The PDK used here is IHP SG13G2 with a modified .lib file: the timing, capacitance and power values were changed, while the .lef, .gds and wire RC files are unchanged. All results below are for the modified .lib, and differ from what the original PDK gives.

--- src/rtl/cache_pkg.sv ---
// Shared types and constants for the cache refill path.
package cache_pkg;

  localparam int unsigned ADDR_W     = 32;
  localparam int unsigned DATA_W     = 32;
  localparam int unsigned LINE_WORDS = 4;
  localparam int unsigned OFF_W      = $clog2(LINE_WORDS);

  typedef enum logic [1:0] {
    IDLE,
    REQ,
    BURST,
    DONE
  } refill_state_e;

  // Byte address of the first byte of the line containing addr.
  function automatic logic [ADDR_W-1:0] line_base(input logic [ADDR_W-1:0] addr);
    return addr & ~ADDR_W'(LINE_WORDS * 4 - 1);
  endfunction

endpackage

--- src/rtl/cache_refill_ctrl.sv ---
// Cache line refill engine: takes one miss, bursts the line in from memory,
// writes each beat into the victim way and forwards the missed word.
// Optional feature macro: CRIT_WORD_FIRST_EN (burst starts at the missed word
// and wraps within the line). Default build bursts from the line base.
module cache_refill_ctrl
  import cache_pkg::*;
#(
  parameter int unsigned WAYS = 2
) (
  input  logic              clk,
  input  logic              reset,
  input  logic              miss_valid,
  output logic              miss_ready,
  input  logic [ADDR_W-1:0] miss_addr,
  input  logic [WAYS-1:0]   miss_way,
  output logic              mem_req,
  output logic [ADDR_W-1:0] mem_addr,
  input  logic              mem_ack,
  input  logic              mem_rvalid,
  input  logic [DATA_W-1:0] mem_rdata,
  output logic [WAYS-1:0]   way_en,
  output logic [ADDR_W-1:0] way_addr_w,
  output logic [DATA_W-1:0] way_data_w,
  output logic [3:0]        way_wen,
  output logic              refill,
  output logic              fwd_valid,
  output logic [DATA_W-1:0] fwd_data,
  output logic              refill_done
);

  localparam logic [OFF_W-1:0] LastBeat = OFF_W'(LINE_WORDS - 1);

  refill_state_e     state_q, state_d;
  logic [ADDR_W-1:0] addr_q, addr_d;
  logic [WAYS-1:0]   way_q, way_d;
  logic [OFF_W-1:0]  cnt_q, cnt_d;
  logic              all_beats_q, all_beats_d;
  logic              wr_valid_q, wr_valid_d;
  logic              wr_last_q, wr_last_d;
  logic [OFF_W-1:0]  wr_off_q, wr_off_d;
  logic [DATA_W-1:0] wr_data_q, wr_data_d;

  logic [OFF_W-1:0]  miss_off;
  logic [OFF_W-1:0]  beat_off;
  logic [ADDR_W-1:0] req_addr;

  assign miss_off = addr_q[OFF_W+1:2];

`ifdef CRIT_WORD_FIRST_EN
  // Offset arithmetic is OFF_W wide, so the burst wraps inside the line.
  assign beat_off = miss_off + cnt_q;
  assign req_addr = addr_q & ~ADDR_W'(3);
`else
  assign beat_off = cnt_q;
  assign req_addr = line_base(addr_q);
`endif

  // Next-state, beat capture and FSM-owned outputs.
  always_comb begin
    state_d     = state_q;
    addr_d      = addr_q;
    way_d       = way_q;
    cnt_d       = cnt_q;
    all_beats_d = all_beats_q;
    wr_valid_d  = 1'b0;
    wr_last_d   = 1'b0;
    wr_off_d    = wr_off_q;
    wr_data_d   = wr_data_q;
    miss_ready  = 1'b0;
    mem_req     = 1'b0;
    mem_addr    = '0;
    refill_done = 1'b0;
    unique case (state_q)
      IDLE: begin
        miss_ready = 1'b1;
        if (miss_valid) begin
          addr_d  = miss_addr;
          way_d   = miss_way;
          state_d = REQ;
        end
      end
      REQ: begin
        mem_req  = 1'b1;
        mem_addr = req_addr;
        if (mem_ack) begin
          cnt_d       = '0;
          all_beats_d = 1'b0;
          state_d     = BURST;
        end
      end
      BURST: begin
        // Beat count alone ends the burst; extra beats after the line are dropped.
        if (mem_rvalid && !all_beats_q) begin
          wr_valid_d = 1'b1;
          wr_off_d   = beat_off;
          wr_data_d  = mem_rdata;
          wr_last_d  = (cnt_q == LastBeat);
          cnt_d      = cnt_q + 1'b1;
          if (cnt_q == LastBeat) begin
            all_beats_d = 1'b1;
          end
        end
        if (wr_valid_q && wr_last_q) begin
          state_d = DONE;
        end
      end
      DONE: begin
        refill_done = 1'b1;
        state_d     = IDLE;
      end
      default: state_d = IDLE;
    endcase
  end

  // State and datapath registers; reset aborts any refill in flight.
  always_ff @(posedge clk or negedge reset) begin
    if (!reset) begin
      state_q     <= IDLE;
      addr_q      <= '0;
      way_q       <= '0;
      cnt_q       <= '0;
      all_beats_q <= 1'b0;
      wr_valid_q  <= 1'b0;
      wr_last_q   <= 1'b0;
      wr_off_q    <= '0;
      wr_data_q   <= '0;
    end else begin
      state_q     <= state_d;
      addr_q      <= addr_d;
      way_q       <= way_d;
      cnt_q       <= cnt_d;
      all_beats_q <= all_beats_d;
      wr_valid_q  <= wr_valid_d;
      wr_last_q   <= wr_last_d;
      wr_off_q    <= wr_off_d;
      wr_data_q   <= wr_data_d;
    end
  end

  // Bank write port and forward path, driven from the registered beat.
  always_comb begin
    refill     = wr_valid_q;
    way_en     = wr_valid_q ? way_q : '0;
    way_wen    = wr_valid_q ? 4'hF : 4'h0;
    way_addr_w = wr_valid_q ? {2'b00, addr_q[ADDR_W-1:OFF_W+2], wr_off_q} : '0;
    way_data_w = wr_valid_q ? wr_data_q : '0;
    fwd_valid  = wr_valid_q && (wr_off_q == miss_off);
    fwd_data   = fwd_valid ? wr_data_q : '0;
  end

endmodule

--- config.mk ---
export PLATFORM = ihp-sg13g2
export DESIGN_NAME = cache_refill_ctrl
export DESIGN_NICKNAME = d
export VERILOG_FILES = /design/src/rtl/cache_pkg.sv /design/src/rtl/cache_refill_ctrl.sv
export SDC_FILE = /design/constraint.sdc
export NUM_CORES = 1
export LEC_CHECK = 0
export BUFFER_PORTS_ARGS = -buffer_cell sg13g2_buf_2
export CAP_MARGIN = 40
export CORE_MARGIN = 25
export CORE_UTILIZATION = 49
export DETAILED_ROUTE_END_ITERATION = 6
export GPL_ROUTABILITY_DRIVEN = 0
export GPL_TIMING_DRIVEN = 0
export LIB_FILES = /design/modified/sg13g2_stdcell_typ_1p20V_25C.lib
export PLACE_DENSITY = 0.85
export SLEW_MARGIN = 15
export SYNTH_ARGS = -nofsm -noshare
export SYNTH_HDL_FRONTEND = slang
export SYNTH_SLANG_ARGS = --single-unit
--- constraint.sdc ---
create_clock -name clk -period 2.39 [get_ports clk]
set_input_delay 0 -clock clk [delete_from_list [all_inputs] [get_ports clk]]
set_output_delay 0 -clock clk [all_outputs]
set_load 0.02 [all_outputs]
--- ihp-sg13g2_excerpts/config.mk ---
# Some lines of ihp-sg13g2/config.mk
# The design's config.mk overrides what is set with ?=.
export DONT_USE_CELLS += \
sg13g2_lgcp_1 \
sg13g2_sighold \
sg13g2_slgcp_1 \
sg13g2_dfrbp_2
export CORE_MARGIN ?= 17.5
export PLACE_DENSITY ?= 0.65
export MIN_ROUTING_LAYER    ?= Metal2
export MAX_ROUTING_LAYER    ?= Metal5
--- ihp-sg13g2_excerpts/tech.lef ---
# Some lines of ihp-sg13g2/lef/sg13g2_tech.lef
LAYER Metal1
  TYPE ROUTING ;
  DIRECTION HORIZONTAL ;
  PITCH 0.42 ;
  WIDTH 0.16 ;
END Metal1
LAYER Metal2
  TYPE ROUTING ;
  DIRECTION VERTICAL ;
  PITCH 0.48 ;
  WIDTH 0.20 ;
END Metal2
LAYER Metal3
  TYPE ROUTING ;
  DIRECTION HORIZONTAL ;
  PITCH 0.42 ;
  WIDTH 0.20 ;
END Metal3
LAYER Metal4
  TYPE ROUTING ;
  DIRECTION VERTICAL ;
  PITCH 0.48 ;
  WIDTH 0.20 ;
END Metal4
LAYER Metal5
  TYPE ROUTING ;
  DIRECTION HORIZONTAL ;
  PITCH 0.42 ;
  WIDTH 0.20 ;
END Metal5
# Some lines of ihp-sg13g2/lef/sg13g2_stdcell.lef
SITE CoreSite
  CLASS CORE ;
  SIZE 0.48 BY 3.78 ;
END CoreSite
--- ihp-sg13g2_excerpts/setRC.tcl ---
# Some lines of ihp-sg13g2/setRC.tcl
# Resistance in kohm and capacitance in pF, per um of wire. Final timing uses extracted values instead.
set_layer_rc -layer Metal2 -resistance 2.53519E-03 -capacitance 1.69121E-04
set_layer_rc -layer Metal3 -resistance 1.54329E-03 -capacitance 1.82832E-04
set_layer_rc -layer Metal4 -resistance 6.31424E-04 -capacitance 1.66454E-04
set_layer_rc -layer Metal5 -resistance 6.84051E-04 -capacitance 8.57431E-05
set_wire_rc -signal -resistance 2.07259E-03 -capacitance 1.73072E-04
set_wire_rc -clock -resistance 2.48603E-03 -capacitance 1.44812E-04
--- ihp-sg13g2_excerpts/modified/cells.lib ---
/* modified .lib: these are not the original PDK's values */
/* An excerpt, not the whole library; the values are the modified ones that the flow read. It holds,
   for a selection of cell families, the type with the most instances after synthesis of the first
   run. Some cells of the worst setup path after layout of the first run are included. Some of that
   path's arcs have their delay table, with only the index points near the path's slews and loads.
   Where several tables fit an arc's edges, the slowest sets its delay; tables that set no delay on
   this path are left out. The other tables are samples, cut to their first index points. Other
   cells, attributes and tables are omitted. */
/* /design/modified/sg13g2_stdcell_typ_1p20V_25C.lib (modified) */
library (sg13g2_stdcell_typ_1p20V_25C) {
  delay_model : table_lookup;
  capacitive_load_unit (1,pf);
  leakage_power_unit : "1pW";
  time_unit : "1ns";
  voltage_unit : "1V";
  nom_voltage : 1.2;
  power_lut_template (POWER_7x7ds1) {
    variable_1 : input_transition_time;
    variable_2 : total_output_net_capacitance;
  }
  lu_table_template (TIMING_DELAY_7x7ds1) {
    variable_1 : input_net_transition;
    variable_2 : total_output_net_capacitance;
  }
  power_lut_template (passive_POWER_7x1ds1) {
    variable_1 : input_transition_time;
  }
  cell (sg13g2_a22oi_1) {
    area : 10.8486;
    cell_leakage_power : 76.3758;
    pin (Y) {
      direction : "output";
      function : "!((A1*A2)+(B1*B2))";
      timing () {
        related_pin : "A1";
        timing_sense : negative_unate;
        timing_type : combinational;
        cell_rise (TIMING_DELAY_7x7ds1) {
          index_1 ("0.0186, 0.0966, 0.174");
          index_2 ("0.001, 0.0234");
          values ( \
            "0.0529938, 0.181839", \
            "0.0803874, 0.214479", \
            "0.0966775, 0.241647" \
          );
        }
      }
    }
    pin (A1) {
      direction : "input";
      capacitance : 0.00363122;
    }
    pin (A2) {
      direction : "input";
      capacitance : 0.00362196;
    }
    pin (B1) {
      direction : "input";
      capacitance : 0.00355431;
    }
    pin (B2) {
      direction : "input";
      capacitance : 0.00352801;
    }
  }
  cell (sg13g2_and2_1) {
    area : 9.072;
    cell_leakage_power : 138.986;
    pin (X) {
      direction : "output";
      function : "(A*B)";
      timing () {
        related_pin : "A";
        timing_sense : positive_unate;
        timing_type : combinational;
        cell_rise (TIMING_DELAY_7x7ds1) {
          index_1 ("0.0186, 0.0966");
          index_2 ("0.001, 0.0234");
          values ( \
            "0.0649715, 0.13238", \
            "0.0965175, 0.16488" \
          );
        }
      }
      internal_power () {
        related_pin : "B";
        rise_power (POWER_7x7ds1) {
          index_1 ("0.0186, 0.0966");
          index_2 ("0.001, 0.0234, 0.039");
          values ( \
            "0.00603917, 0.00635022, 0.00635203", \
            "0.00584864, 0.00612708, 0.00620153" \
          );
        }
      }
    }
    pin (A) {
      direction : "input";
      capacitance : 0.00277139;
    }
    pin (B) {
      direction : "input";
      capacitance : 0.00276437;
    }
  }
  cell (sg13g2_buf_1) {
    area : 7.2576;
    cell_leakage_power : 65.087;
    pin (X) {
      direction : "output";
      function : "A";
    }
    pin (A) {
      direction : "input";
      capacitance : 0.00269343;
    }
  }
  cell (sg13g2_buf_16) {
    area : 45.36;
    pin (X) {
      direction : "output";
      function : "A";
      timing () {
        related_pin : "A";
        timing_sense : positive_unate;
        timing_type : combinational;
        cell_rise (TIMING_DELAY_7x7ds1) {
          index_1 ("0.3294, 0.6408, 1.263");
          index_2 ("0.001, 0.3744, 0.624");
          values ( \
            "0.156603, 0.23967, 0.28396", \
            "0.206377, 0.299883, 0.343512", \
            "0.273201, 0.382951, 0.427546" \
          );
        }
      }
    }
    pin (A) {
      direction : "input";
      capacitance : 0.0202894;
    }
  }
  cell (sg13g2_dfrbpq_1) {
    area : 48.9888;
    cell_leakage_power : 490.095;
    pin (Q) {
      direction : "output";
      function : "IQ";
      timing () {
        related_pin : "CLK";
        timing_sense : non_unate;
        timing_type : rising_edge;
        cell_rise (TIMING_DELAY_7x7ds1) {
          index_1 ("0.0186, 0.0966");
          index_2 ("0.0234, 0.039");
          values ( \
            "0.259221, 0.3099", \
            "0.303851, 0.354667" \
          );
        }
      }
    }
    pin (CLK) {
      direction : "input";
      capacitance : 0.00312974;
      internal_power () {
        rise_power (passive_POWER_7x1ds1) {
          index_1 ("0.0186, 0.0966");
          values ( \
            "0.0121515, 0.0117266" \
          );
        }
      }
    }
    pin (D) {
      direction : "input";
      capacitance : 0.00160417;
    }
    pin (RESET_B) {
      direction : "input";
      capacitance : 0.00574793;
    }
    ff (IQ,IQN) {
      clear : "RESET_B'";
      clocked_on : "CLK";
      next_state : "D";
    }
  }
  cell (sg13g2_inv_1) {
    area : 5.4432;
    cell_leakage_power : 49.7725;
    pin (Y) {
      direction : "output";
      function : "!(A)";
      timing () {
        related_pin : "A";
        timing_sense : negative_unate;
        timing_type : combinational;
        cell_rise (TIMING_DELAY_7x7ds1) {
          index_1 ("0.0186, 0.0966");
          index_2 ("0.001, 0.0234");
          values ( \
            "0.0261172, 0.107819", \
            "0.0505884, 0.161771" \
          );
        }
      }
    }
    pin (A) {
      direction : "input";
      capacitance : 0.00361299;
    }
  }
  cell (sg13g2_mux2_1) {
    area : 18.144;
    cell_leakage_power : 162.584;
    pin (X) {
      direction : "output";
      function : "(!S*A0)+(S*A1)";
      timing () {
        related_pin : "S";
        timing_sense : negative_unate;
        timing_type : combinational;
        when : "(A0 * !A1)";
        cell_fall (TIMING_DELAY_7x7ds1) {
          index_1 ("0.174, 0.3294");
          index_2 ("0.001, 0.0234");
          values ( \
            "0.278303, 0.37318", \
            "0.322246, 0.417259" \
          );
        }
      }
      internal_power () {
        related_pin : "S";
        rise_power (POWER_7x7ds1) {
          index_1 ("0.0186, 0.0966");
          index_2 ("0.001, 0.0234, 0.039");
          values ( \
            "0.0102568, 0.0106868, 0.0107179", \
            "0.0101535, 0.0105618, 0.0106278" \
          );
        }
      }
    }
    pin (A0) {
      direction : "input";
      capacitance : 0.00330885;
    }
    pin (A1) {
      direction : "input";
      capacitance : 0.00343269;
    }
    pin (S) {
      direction : "input";
      capacitance : 0.00600987;
    }
  }
  cell (sg13g2_nand2b_1) {
    area : 9.072;
    cell_leakage_power : 104.181;
    pin (Y) {
      direction : "output";
      function : "!(!A_N*B)";
    }
    pin (A_N) {
      direction : "input";
      capacitance : 0.00253366;
    }
    pin (B) {
      direction : "input";
      capacitance : 0.00341867;
    }
  }
  cell (sg13g2_nand3b_1) {
    area : 12.7008;
    pin (Y) {
      direction : "output";
      function : "!(!A_N*B*C)";
      timing () {
        related_pin : "C";
        timing_sense : negative_unate;
        timing_type : combinational;
        cell_fall (TIMING_DELAY_7x7ds1) {
          index_1 ("0.174, 0.3294");
          index_2 ("0.001, 0.0234");
          values ( \
            "0.135567, 0.336527", \
            "0.166585, 0.396174" \
          );
        }
      }
    }
    pin (A_N) {
      direction : "input";
      capacitance : 0.00251149;
    }
    pin (B) {
      direction : "input";
      capacitance : 0.00335959;
    }
    pin (C) {
      direction : "input";
      capacitance : 0.00337852;
    }
  }
  cell (sg13g2_nor2_2) {
    area : 10.8864;
    pin (Y) {
      direction : "output";
      function : "!(A+B)";
      timing () {
        related_pin : "B";
        timing_sense : negative_unate;
        timing_type : combinational;
        cell_rise (TIMING_DELAY_7x7ds1) {
          index_1 ("0.174, 0.3294");
          index_2 ("0.001, 0.0234, 0.039");
          values ( \
            "0.054067, 0.140603, 0.18481", \
            "0.0668094, 0.178347, 0.232018" \
          );
        }
      }
    }
    pin (A) {
      direction : "input";
      capacitance : 0.00638365;
    }
    pin (B) {
      direction : "input";
      capacitance : 0.00616475;
    }
  }
  cell (sg13g2_nor2b_1) {
    area : 9.072;
    cell_leakage_power : 80.76;
    pin (Y) {
      direction : "output";
      function : "!(A+!B_N)";
    }
    pin (A) {
      direction : "input";
      capacitance : 0.00321583;
    }
    pin (B_N) {
      direction : "input";
      capacitance : 0.00249252;
    }
  }
  cell (sg13g2_o21ai_1) {
    area : 9.072;
    cell_leakage_power : 112.71;
    pin (Y) {
      direction : "output";
      function : "!((A1+A2)*B1)";
      timing () {
        related_pin : "A1";
        timing_sense : negative_unate;
        timing_type : combinational;
        cell_rise (TIMING_DELAY_7x7ds1) {
          index_1 ("0.0186, 0.0966, 0.174");
          index_2 ("0.001, 0.0234");
          values ( \
            "0.0648363, 0.216918", \
            "0.0924879, 0.248351", \
            "0.110467, 0.275252" \
          );
        }
      }
    }
    pin (A1) {
      direction : "input";
      capacitance : 0.00394471;
    }
    pin (A2) {
      direction : "input";
      capacitance : 0.0039085;
    }
    pin (B1) {
      direction : "input";
      capacitance : 0.00375527;
    }
  }
  cell (sg13g2_or4_1) {
    area : 14.5152;
    cell_leakage_power : 68.26;
    pin (X) {
      direction : "output";
      function : "(A+B+C+D)";
      timing () {
        related_pin : "A";
        timing_sense : positive_unate;
        timing_type : combinational;
        cell_rise (TIMING_DELAY_7x7ds1) {
          index_1 ("0.0186, 0.0966");
          index_2 ("0.001, 0.0234, 0.039");
          values ( \
            "0.0695765, 0.141307, 0.186817", \
            "0.113949, 0.185522, 0.231048" \
          );
        }
      }
    }
    pin (A) {
      direction : "input";
      capacitance : 0.00253609;
    }
    pin (B) {
      direction : "input";
      capacitance : 0.00244721;
    }
    pin (C) {
      direction : "input";
      capacitance : 0.0024151;
    }
    pin (D) {
      direction : "input";
      capacitance : 0.00233464;
    }
  }
  cell (sg13g2_tielo) {
    area : 7.2576;
    cell_leakage_power : 35.2873;
    pin (L_LO) {
      direction : "output";
      function : "0";
    }
  }
  cell (sg13g2_xnor2_1) {
    area : 14.5152;
    cell_leakage_power : 120.756;
    pin (Y) {
      direction : "output";
      function : "!(A^B)";
      timing () {
        related_pin : "A";
        timing_sense : non_unate;
        timing_type : combinational;
        cell_rise (TIMING_DELAY_7x7ds1) {
          index_1 ("0.0186, 0.0966, 0.174");
          index_2 ("0.001, 0.0234, 0.039");
          values ( \
            "0.0723468, 0.247932, 0.367542", \
            "0.108977, 0.290715, 0.410809", \
            "0.131733, 0.327668, 0.448799" \
          );
        }
      }
    }
    pin (A) {
      direction : "input";
      capacitance : 0.00736454;
    }
    pin (B) {
      direction : "input";
      capacitance : 0.00666569;
    }
  }
}
# results with the modified .lib
Word-level counts from Yosys, hierarchy flattened
Index checks and enable logic that the tools add are counted.
{"block": "word_totals", "reg_bits": 75, "output_inout_bits": 139, "wordCells": 55}
{"block": "classes", "addsub": 1, "n_eq_ne": 10, "n_mux": 24, "reduce_logical": 11}
{"op": "32-bit two-way mux", "count": 3}
{"op": "30-bit two-way mux", "count": 1}
{"op": "2-bit two-way mux", "count": 6}
{"op": "1-bit two-way mux", "count": 10}
{"op": "2-bit != test, second input constant", "count": 5}
{"op": "2-bit one-hot mux with 4 select lines", "count": 1}
{"op": "2-bit == test, second input constant", "count": 3}
{"op": "3-bit AND reduction", "count": 2}
{"op": "4-bit two-way mux", "count": 1}
{"op": "2-bit one-hot mux with 2 select lines", "count": 1}
{"op": "2-bit AND reduction", "count": 2}
{"op": "4-bit AND reduction", "count": 1}
{"op": "1-bit logical AND", "count": 3}
{"op": "2-bit by 1-bit adder with 2-bit output, second input constant", "count": 1}
{"op": "2-bit by 1-bit == test with 1-bit output, second input constant", "count": 1}
{"op": "2-bit == test", "count": 1}
{"op": "2-bit zero test", "count": 1}
{"op": "1-bit one-hot mux with 2 select lines", "count": 1}
{"op": "2-bit nonzero test", "count": 1}
{"op": "1-bit zero test", "count": 1}

Logic depth before layout (Yosys ltp)
Gate-level depths: netlist of the first run.
{"block": "depth", "depth_word": 4, "mapped_depth": 5, "depth_no_buf": 3}

Worst setup path after synthesis of the first run
Ideal clock, no wire load.
{"block": "synth_timing", "kind": "register -> register", "startpoint": "register state_q[1]", "endpoint": "register wr_off_q[1]", "arrival_time_ps": 1027, "path_slack_ps": 1214, "stages_incl_launch_ff": 6, "n_path_buf": 2, "period_less_slack_ps": 1176, "path_cell_list": "dfrbpq_1 -> nand3b_1 -> nor2_2 -> buf_8 -> buf_16 -> mux2_1"}
{"block": "synth_between", "elab_chain_cells": 2}
{"element": "start: declaration", "line_no": "cache_refill_ctrl.sv:33", "text": "refill_state_e state_q, state_d;"}
{"element": "start signal: assignment", "line_no": "cache_refill_ctrl.sv:128", "text": "state_q <= state_d;"}
{"element": "2-bit == test", "line_no": "cache_refill_ctrl.sv:73", "text": "unique case (state_q)"}
{"element": "2-bit AND reduction (no line)"}
{"element": "end signal: assignment", "line_no": "cache_refill_ctrl.sv:135", "text": "wr_off_q <= wr_off_d;"}
{"element": "end: declaration", "line_no": "cache_refill_ctrl.sv:40", "text": "logic [OFF_W-1:0] wr_off_q, wr_off_d;"}
Every way passes these cells.
A chain may end at the register's enable or synchronous reset.

Worst setup path in the final report of the first run
{"block": "layout_timing", "startpoint": "register state_q[1]", "endpoint": "register wr_data_q[15]"}
{"block": "layout_between", "elab_chain_cells": 2}
{"element": "2-bit == test", "line_no": "cache_refill_ctrl.sv:73"}
{"element": "2-bit AND reduction (no line)"}
{"element": "end signal: assignment", "line_no": "cache_refill_ctrl.sv:136", "text": "wr_data_q <= wr_data_d;"}
{"element": "end: declaration", "line_no": "cache_refill_ctrl.sv:41", "text": "logic [DATA_W-1:0] wr_data_q, wr_data_d;"}
Every way passes these cells.

Cells and area after synthesis of the first run, for the excerpt's cell types
{"cell": "and2_1", "count": 126, "total_area_um2": 1143.1}
{"cell": "dfrbpq_1", "count": 73, "total_area_um2": 3576.2}
{"cell": "mux2_1", "count": 68, "total_area_um2": 1233.8}
{"cell": "buf_1", "count": 24, "total_area_um2": 174.2}
{"cell": "o21ai_1", "count": 4, "total_area_um2": 36.3}
{"cell": "buf_16", "count": 3, "total_area_um2": 136.1}
{"cell": "nor2b_1", "count": 3, "total_area_um2": 27.2}
{"cell": "xnor2_1", "count": 2, "total_area_um2": 29.0}
{"cell": "nand2b_1", "count": 2, "total_area_um2": 18.1}
{"cell": "inv_1", "count": 2, "total_area_um2": 10.9}
{"cell": "or4_1", "count": 1, "total_area_um2": 14.5}
{"cell": "nand3b_1", "count": 1, "total_area_um2": 12.7}
{"cell": "nor2_2", "count": 1, "total_area_um2": 10.9}
{"cell": "a22oi_1", "count": 1, "total_area_um2": 10.8}
{"cell": "tielo", "count": 1, "total_area_um2": 7.3}
{"cell": "other types (9)", "count": 14, "total_area_um2": 163.3}
{"cell": "all cells", "count": 326, "total_area_um2": 6604.4}

Cell delays on the worst setup path of the routed design of the first run
With extracted wires. A load is pins plus wire; the timer also models wire resistance, so a delay can differ from the table's value at that load.
{"block": "layout_path_start", "kind": "register -> register", "launch_clk_at_ns": 0.3561}
{"cell": "dfrbpq_1", "pins": "CLK->Q", "edges": "rise->rise", "input_wire_delay_ns": 0.0000, "in_slew_ns": 0.0351, "fanout": 8, "load_pF": 0.0357, "arc_delay_ns": 0.3082}
{"cell": "nand3b_1", "pins": "C->Y", "edges": "rise->fall", "input_wire_delay_ns": 0.0010, "in_slew_ns": 0.1756, "fanout": 4, "load_pF": 0.0208, "arc_delay_ns": 0.3139}
{"cell": "nor2_2", "pins": "B->Y", "edges": "fall->rise", "input_wire_delay_ns": 0.0004, "in_slew_ns": 0.2672, "fanout": 1, "load_pF": 0.0107, "arc_delay_ns": 0.1056}
{"cell": "buf_8", "pins": "A->X", "edges": "rise->rise", "input_wire_delay_ns": 0.0000, "in_slew_ns": 0.0862, "fanout": 3, "load_pF": 0.0280, "arc_delay_ns": 0.1011}
{"cell": "buf_1", "pins": "A->X", "edges": "rise->rise", "input_wire_delay_ns": 0.0004, "in_slew_ns": 0.0302, "fanout": 8, "load_pF": 0.1155, "arc_delay_ns": 0.3831}
{"cell": "buf_16", "pins": "A->X", "edges": "rise->rise", "input_wire_delay_ns": 0.0023, "in_slew_ns": 0.4806, "fanout": 3, "load_pF": 0.0274, "arc_delay_ns": 0.1869}
{"cell": "buf_1", "pins": "A->X", "edges": "rise->rise", "input_wire_delay_ns": 0.0003, "in_slew_ns": 0.0423, "fanout": 8, "load_pF": 0.0638, "arc_delay_ns": 0.2425}
{"cell": "mux2_1", "pins": "S->X", "edges": "rise->fall", "input_wire_delay_ns": 0.0007, "in_slew_ns": 0.2686, "fanout": 1, "load_pF": 0.0093, "arc_delay_ns": 0.3401}
{"block": "layout_path_end", "arrival_time_ns": 2.3428, "required_ns": 2.5985, "path_slack_ns": 0.2556}

# results with the modified .lib
==> metrics.txt, run 1 <==
Max Cap Viol=0; critical path endpoint category=flop; mapped cell area=around 6600 um2; port buffer count=between 200 and 250; crit path time final=between 2 and 2.5 ns; clock-pin slew on the worst setup and hold paths=approximately 0.040 ns; Detailed Route WL=21,500 um; largest net degree at the start of global routing=17; CP arrival=approximately 2.3 ns; LEAKAGE=about 190 nW; via count=~3,700; placed cells=565; die height=between 150 and 200 um; Overflow after GRT=0; most used routing layer=Metal2; WP data required=between 2 and 3 ns; First-pass DRT Iterations=4; vias in the first global route=~3,700; synth cell count leaders=126 x and2_1, 73 x dfrbpq_1, 68 x mux2_1, 24 x buf_1, 4 x o21ai_1; critical path class=flop to flop; Power Density=around 500 nW/um2; run status=finished with violations; GR Util Metal3=around an eighth; Max Root-Sink Buffers=2; CP max-delay cell=buf_1; share of layout cells above drive strength 1=a little over a third; Top FF cell, synth=dfrbpq_1; Sink Count=73; clock root buffer=buf_4; area delta synth->final=55.2%; CTS hold repair buffers=67; final net count=722; Clock Skew=~0.0027 ns; Cell variety after synth=24; DRC=0; GRT Overall Usage=10.3%; post-CTS sizing=0; cell with the most instances after synthesis=and2_1; number of cells on the critical path=7; DRT antenna net count=0; Ys Warns=1; Overall Power=5.11 mW; Max Freq=469 MHz; CP max stage delay=0.38 ns; max-fanout violation count=1; worst hold path type=primary input to async pin; Worst Tran Pin Value=between 0.4 and 0.5 ns; Metal4 Use GR=less than 1%; Synth area leader=dfrbpq_1; die width=166 um; critical path buffer and inverter count=4; Syn Area/Cell=a little over 20 um2; first-pass GRT wire length=roughly 31,000 um; Initial Utilization=50.6%; Metal2 Use GR=between 30% and 40%; Post-CTS Setup Bufs=0; area share of the largest cell type after synthesis=a little over half; FP Rows=30; wire length per cell=around 33 um; H-tree level count=4; Slew Viols, Final=0; CP cell instances=nand3b_1, nor2_2, buf_8, buf_1, buf_16, buf_1, mux2_1; post-DP HPWL=about 16,000 um; Setup Viol. Count Final=0; unrepaired setup endpoints after global routing=false; crit share post-route=89.3%; register bit count reported by yosys=73; initial antenna violation count=0; CTS tree=done; cell count after synthesis=around 330; Max FO, Critical Path=8; Num CTS Buffers=17; Core Region=13,100 um2; antenna fix cells=0; R2R depth=7; I/O pins=210; main area contributors after synthesis=dfrbpq_1 54%, mux2_1 19%, and2_1 17%; delay-heaviest family, CP=buffers and inverters; vias per cell=between 5 and 6; peak supply drop=7.22 mV; Max-slew headroom=about 81%; tap cells=0; setup tns final=0 ns; Die ar.=roughly 28,000 um2; Post-Layout Cell Count=around 660; latest clock arrival within the worst-skew pair=~0.36 ns; final hold violation count=0; most used cell, CP=buf_1; drt initial violations=between 300 and 400; sequential fraction of the synthesis area=about 54%; failing checks=max-fanout violations; Fill cells=506; CP startpoint kind=flop
report_power, final:
| group | switching, mW | internal (mW) |
|---|---|---|
| combinational | 0.637 | 0.685 |
| sequential | 0.318 | 2.70 |
| clock | 0.359 | 0.410 |
| total | 1.31 | 3.80 |
path summary, 6_finish.rpt:
check	start	end	slack (ns)
max	state_q[1]	wr_data_q[15]	0.26
min reg2reg	wr_last_q	state_q[0]	0.37
max in group asynchronous	reset	wr_data_q[4]	1.72
min in group clk	mem_ack	state_q[1]	0.25
max reg2reg	state_q[1]	wr_data_q[15]	0.26
min	reset	wr_data_q[17]	0.22
cells in the final DEF, fill, tap and decap left out:
cell,n
o21ai_1,4
mux2_1,68
nand3_1,2
nand2b_1,2
buf_2,209
nand4_1,1
nor2b_1,3
buf_4,4
nand3b_1,1
tielo,6
nor2_2,1
nand2_1,2
buf_8,17
nand2_2,1
a22oi_1,1
or4_1,1
inv_1,2
buf_1,57
dfrbpq_1,73
dlygate4sd3_1,67
nor2_1,1
xnor2_1,2
and2_1,126
buf_16,3
and3_1,2
worst min-delay path: cells and delay by family:
family                 cells  cell delay [ns]
buffers and inverters      3             0.42
flip-flops by register name, summed over array words and instances (netlist names), 2 cells and up:
register   flops
wr_data_q     32
way_q          2
wr_off_q       2
beat_off       2
state_q        2
addr_q        30
area by class of cell:
class                   instances  area (um2)  area share [%]
flip-flops and latches         73        3580            34.9
repair buffers                301        3160            30.8
multi-input cells             218        2620            25.6
clock buffers                  24         455            4.44
plain buffers                  32         386            3.77
tie cells                       6        43.5           0.425
inverters                       2        10.9           0.106
cells by family after synthesis:
group,share of synthesized area [%]
simple gates,19.9
flops,54.1
mux,18.7
buf+inv,6.02
compound gates,0.714
xor+xnor,0.440
other cells,0.110
stage by stage:
step	hold WS (ns)	setup WS (ns)	area [um2]	utilization (%)
after global routing	0.209	0.104	10300	78.5
after global placement	0.206	1.10	8460	64.8
after CTS	0.220	0.260	10300	78.5
after floorplan	0.114	1.21	6640	-
final	0.218	0.256	10300	78.5
after detailed placement	0.217	0.266	8700	66.6
routing by layer:
layer	up-vias	wire, um	part of all wire, %
Metal1	1767	-	-
Metal5	-	5	0.023
Metal3	122	7210	34
Metal2	1760	13400	62
Metal4	2	873	4.1
Power figures use the tool's default switching activity.
==> inputs of run 2 (changes only) <==
Settings changed: CORE_MARGIN 25 to 22.
# results with the modified .lib
==> metrics.txt, run 2 (synthesis results as in run 1) <==
run status=finished with violations (unchanged); failing checks=max-fanout violations (unchanged); peak supply drop=5.66 mV (was 7.22 mV); die width=160 um (was 166 um); vias per cell=5.56 (was 5.57); Setup WS post-layout=0.252 ns (was 0.256 ns); vias in the first global route=3,670 (was 3,659); Die ar.=25,600 um2 (was 27,600 um2); share of layout cells above drive strength 1=35.8% (unchanged); port buffer count=201 (unchanged); Post-Place Cell Area=8700 um2 (unchanged); GRT Overall Usage=10.9% (was 10.3%); setup tns final=0 ns (unchanged); First-pass DRT Iterations=4 (unchanged); CP startpoint kind=flop (unchanged); Worst Tran Pin Value=0.463 ns (was 0.481 ns); max FFs per register=32 (unchanged); CP arrival=2.36 ns (was 2.34 ns); R2R depth=7 (unchanged); via count=3,648 (was 3,651); final hold violation count=0 (unchanged); DRC=0 (unchanged); drt initial violations=265 (was 321); max-fanout violation count=1 (unchanged); Final Cell Area=10,300 um2 (unchanged); Max Cap Viol=0 (unchanged); CP cell instances=nand3b_1, nor2_2, buf_8, buf_1, buf_16, buf_1, mux2_1 (unchanged); Post-CTS Setup Bufs=0 (unchanged); setup slack at placement=0.282 ns (was 0.266 ns); Flop pwr share=59.2% (was 59.1%); post-DP HPWL=15,500 um (was 16,000 um); most common cell after layout, fill and taps aside=buf_2 (unchanged); Core Region=13,100 um2 (about the same); post-CTS sizing=0 (unchanged); Slew Viols, Final=0 (unchanged); antenna fix cells=0 (unchanged); Max FO, Critical Path=8 (unchanged); Setup Viol. Count Final=0 (unchanged); CP max stage delay=0.37 ns (was 0.38 ns); Power Density=500 nW/um2 (was 498 nW/um2); wire length per cell=31.6 um (was 32.7 um); clock root buffer=buf_4 (unchanged); R2R setup slack=0.25 ns (was 0.26 ns); CTS tree=done (unchanged); unrepaired setup endpoints after global routing=false (unchanged); latest clock arrival within the worst-skew pair=0.36 ns (about the same); Clk network pwr share=15.2% (was 15.1%); tap cells=0 (unchanged); Num CTS Buffers=17 (unchanged); Max Freq=468 MHz (was 469 MHz); area delta synth->final=55.2% (unchanged); worst r2r src=state_q[1] (unchanged); most frequent cells in the layout=209 x buf_2, 126 x and2_1, 73 x dfrbpq_1 (unchanged); worst hold path type=primary input to async pin (unchanged); clock-pin slew on the worst setup and hold paths=0.04 ns (about the same); biggest regs=wr_data_q (32), addr_q (30) (unchanged); reg2reg end=wr_data_q[4] (was wr_data_q[15]); Initial Utilization=50.3% (was 50.6%); Max-slew headroom=81.5% (was 80.8%); LEAKAGE=193 nW (was 191 nW); Detailed Route WL=20,700 um (was 21,500 um); I/O pins=210 (unchanged); Reg with most FFs=wr_data_q (unchanged); WP data required=2.61 ns (was 2.60 ns); largest net degree at the start of global routing=17 (unchanged); Gate power share=25.7% (was 25.9%); initial antenna violation count=0 (unchanged); H-tree level count=4 (unchanged); first-pass GRT wire length=30,300 um (was 31,200 um); Sink Count=73 (unchanged); critical path endpoint category=flop (unchanged); CP max-delay cell=buf_1 (unchanged); Power Internal=3.79 mW (was 3.80 mW); most used cell, CP=buf_1 (unchanged); Max Root-Sink Buffers=2 (unchanged); DRT antenna net count=0 (unchanged); Net Sw Power=1.33 mW (was 1.31 mW); die height=160 um (was 166 um); sw frac=25.9% (was 25.7%); crit share post-route=89.5% (was 89.3%); Clock Skew=0.00612 ns (was 0.00273 ns); final net count=722 (unchanged); crit path time final=2.14 ns (was 2.13 ns); Overflow after GRT=0 (unchanged); CTS hold repair buffers=67 (unchanged); FP Rows=30 (unchanged); critical path class=flop to flop (unchanged)
run 2: per-stage QoR:
step | utilization (%) | total power, mW | instances | hold slack [ns]
2_1_floorplan | - | 3.79 | 331 | 0.114
3_3_place_gp | 64.5 | 4.16 | 532 | 0.206
3_5_place_dp | 66.3 | 4.27 | 565 | 0.213
4_1_cts | 78.2 | 5.09 | 656 | 0.0434
5_1_grt | 78.2 | 5.32 | 656 | 0.0399
6_report | 78.2 | 5.12 | 656 | 0.0418
run 2: final cells by class:
| class | count | area (um2) |
|---|---|---|
| Buffer | 32 | 386 |
| Clock buffer | 24 | 455 |
| Fill cell | 514 | 2860 |
| Inverter | 2 | 10.9 |
| Multi-Input combinational cell | 218 | 2620 |
| Sequential cell | 73 | 3580 |
| Tie cell | 6 | 43.5 |
| Timing Repair Buffer | 301 | 3160 |
run 2: layer usage:
layer	routed length (um)	share of wire [%]	track usage (%)
Metal2	12600	61	32.3
Metal3	7230	35	13.3
Metal4	875	4.2	0.443
Metal5	0	0	0
run 2: how the worst max path moves through the flow:
stage	startpoint	endpoint	slack, ns	cells past startpoint
finish	state_q[1]	wr_data_q[4]	0.25	7
global route	state_q[1]	wr_data_q[6]	0.12	7
CTS	state_q[1]	wr_data_q[6]	0.25	7
detailed placement	state_q[1]	wr_data_q[4]	0.28	7
global placement	reset	wr_data_q[3]	1.10	1
floorplan	state_q[1]	wr_off_q[1]	1.21	5
run 2: power groups by stage:
stage	Sequential [mW]	Clock [mW]	Combinational [mW]
after floorplan	2.92	0	0.868
after global placement	3.00	0	1.16
after detailed placement	3.03	0	1.23
after CTS	3.02	0.777	1.30
after global routing	3.08	0.832	1.41
final	3.03	0.777	1.31
run 2: worst max-delay path: cells and delay by family, from the launching register on:
| kind | cells | cell delay (ns) |
|---|---|---|
| buffers and inverters | 4 | 0.93 |
| AND/OR/NAND/NOR | 2 | 0.41 |
| multiplexers | 1 | 0.33 |
| flip-flops | 1 | 0.32 |
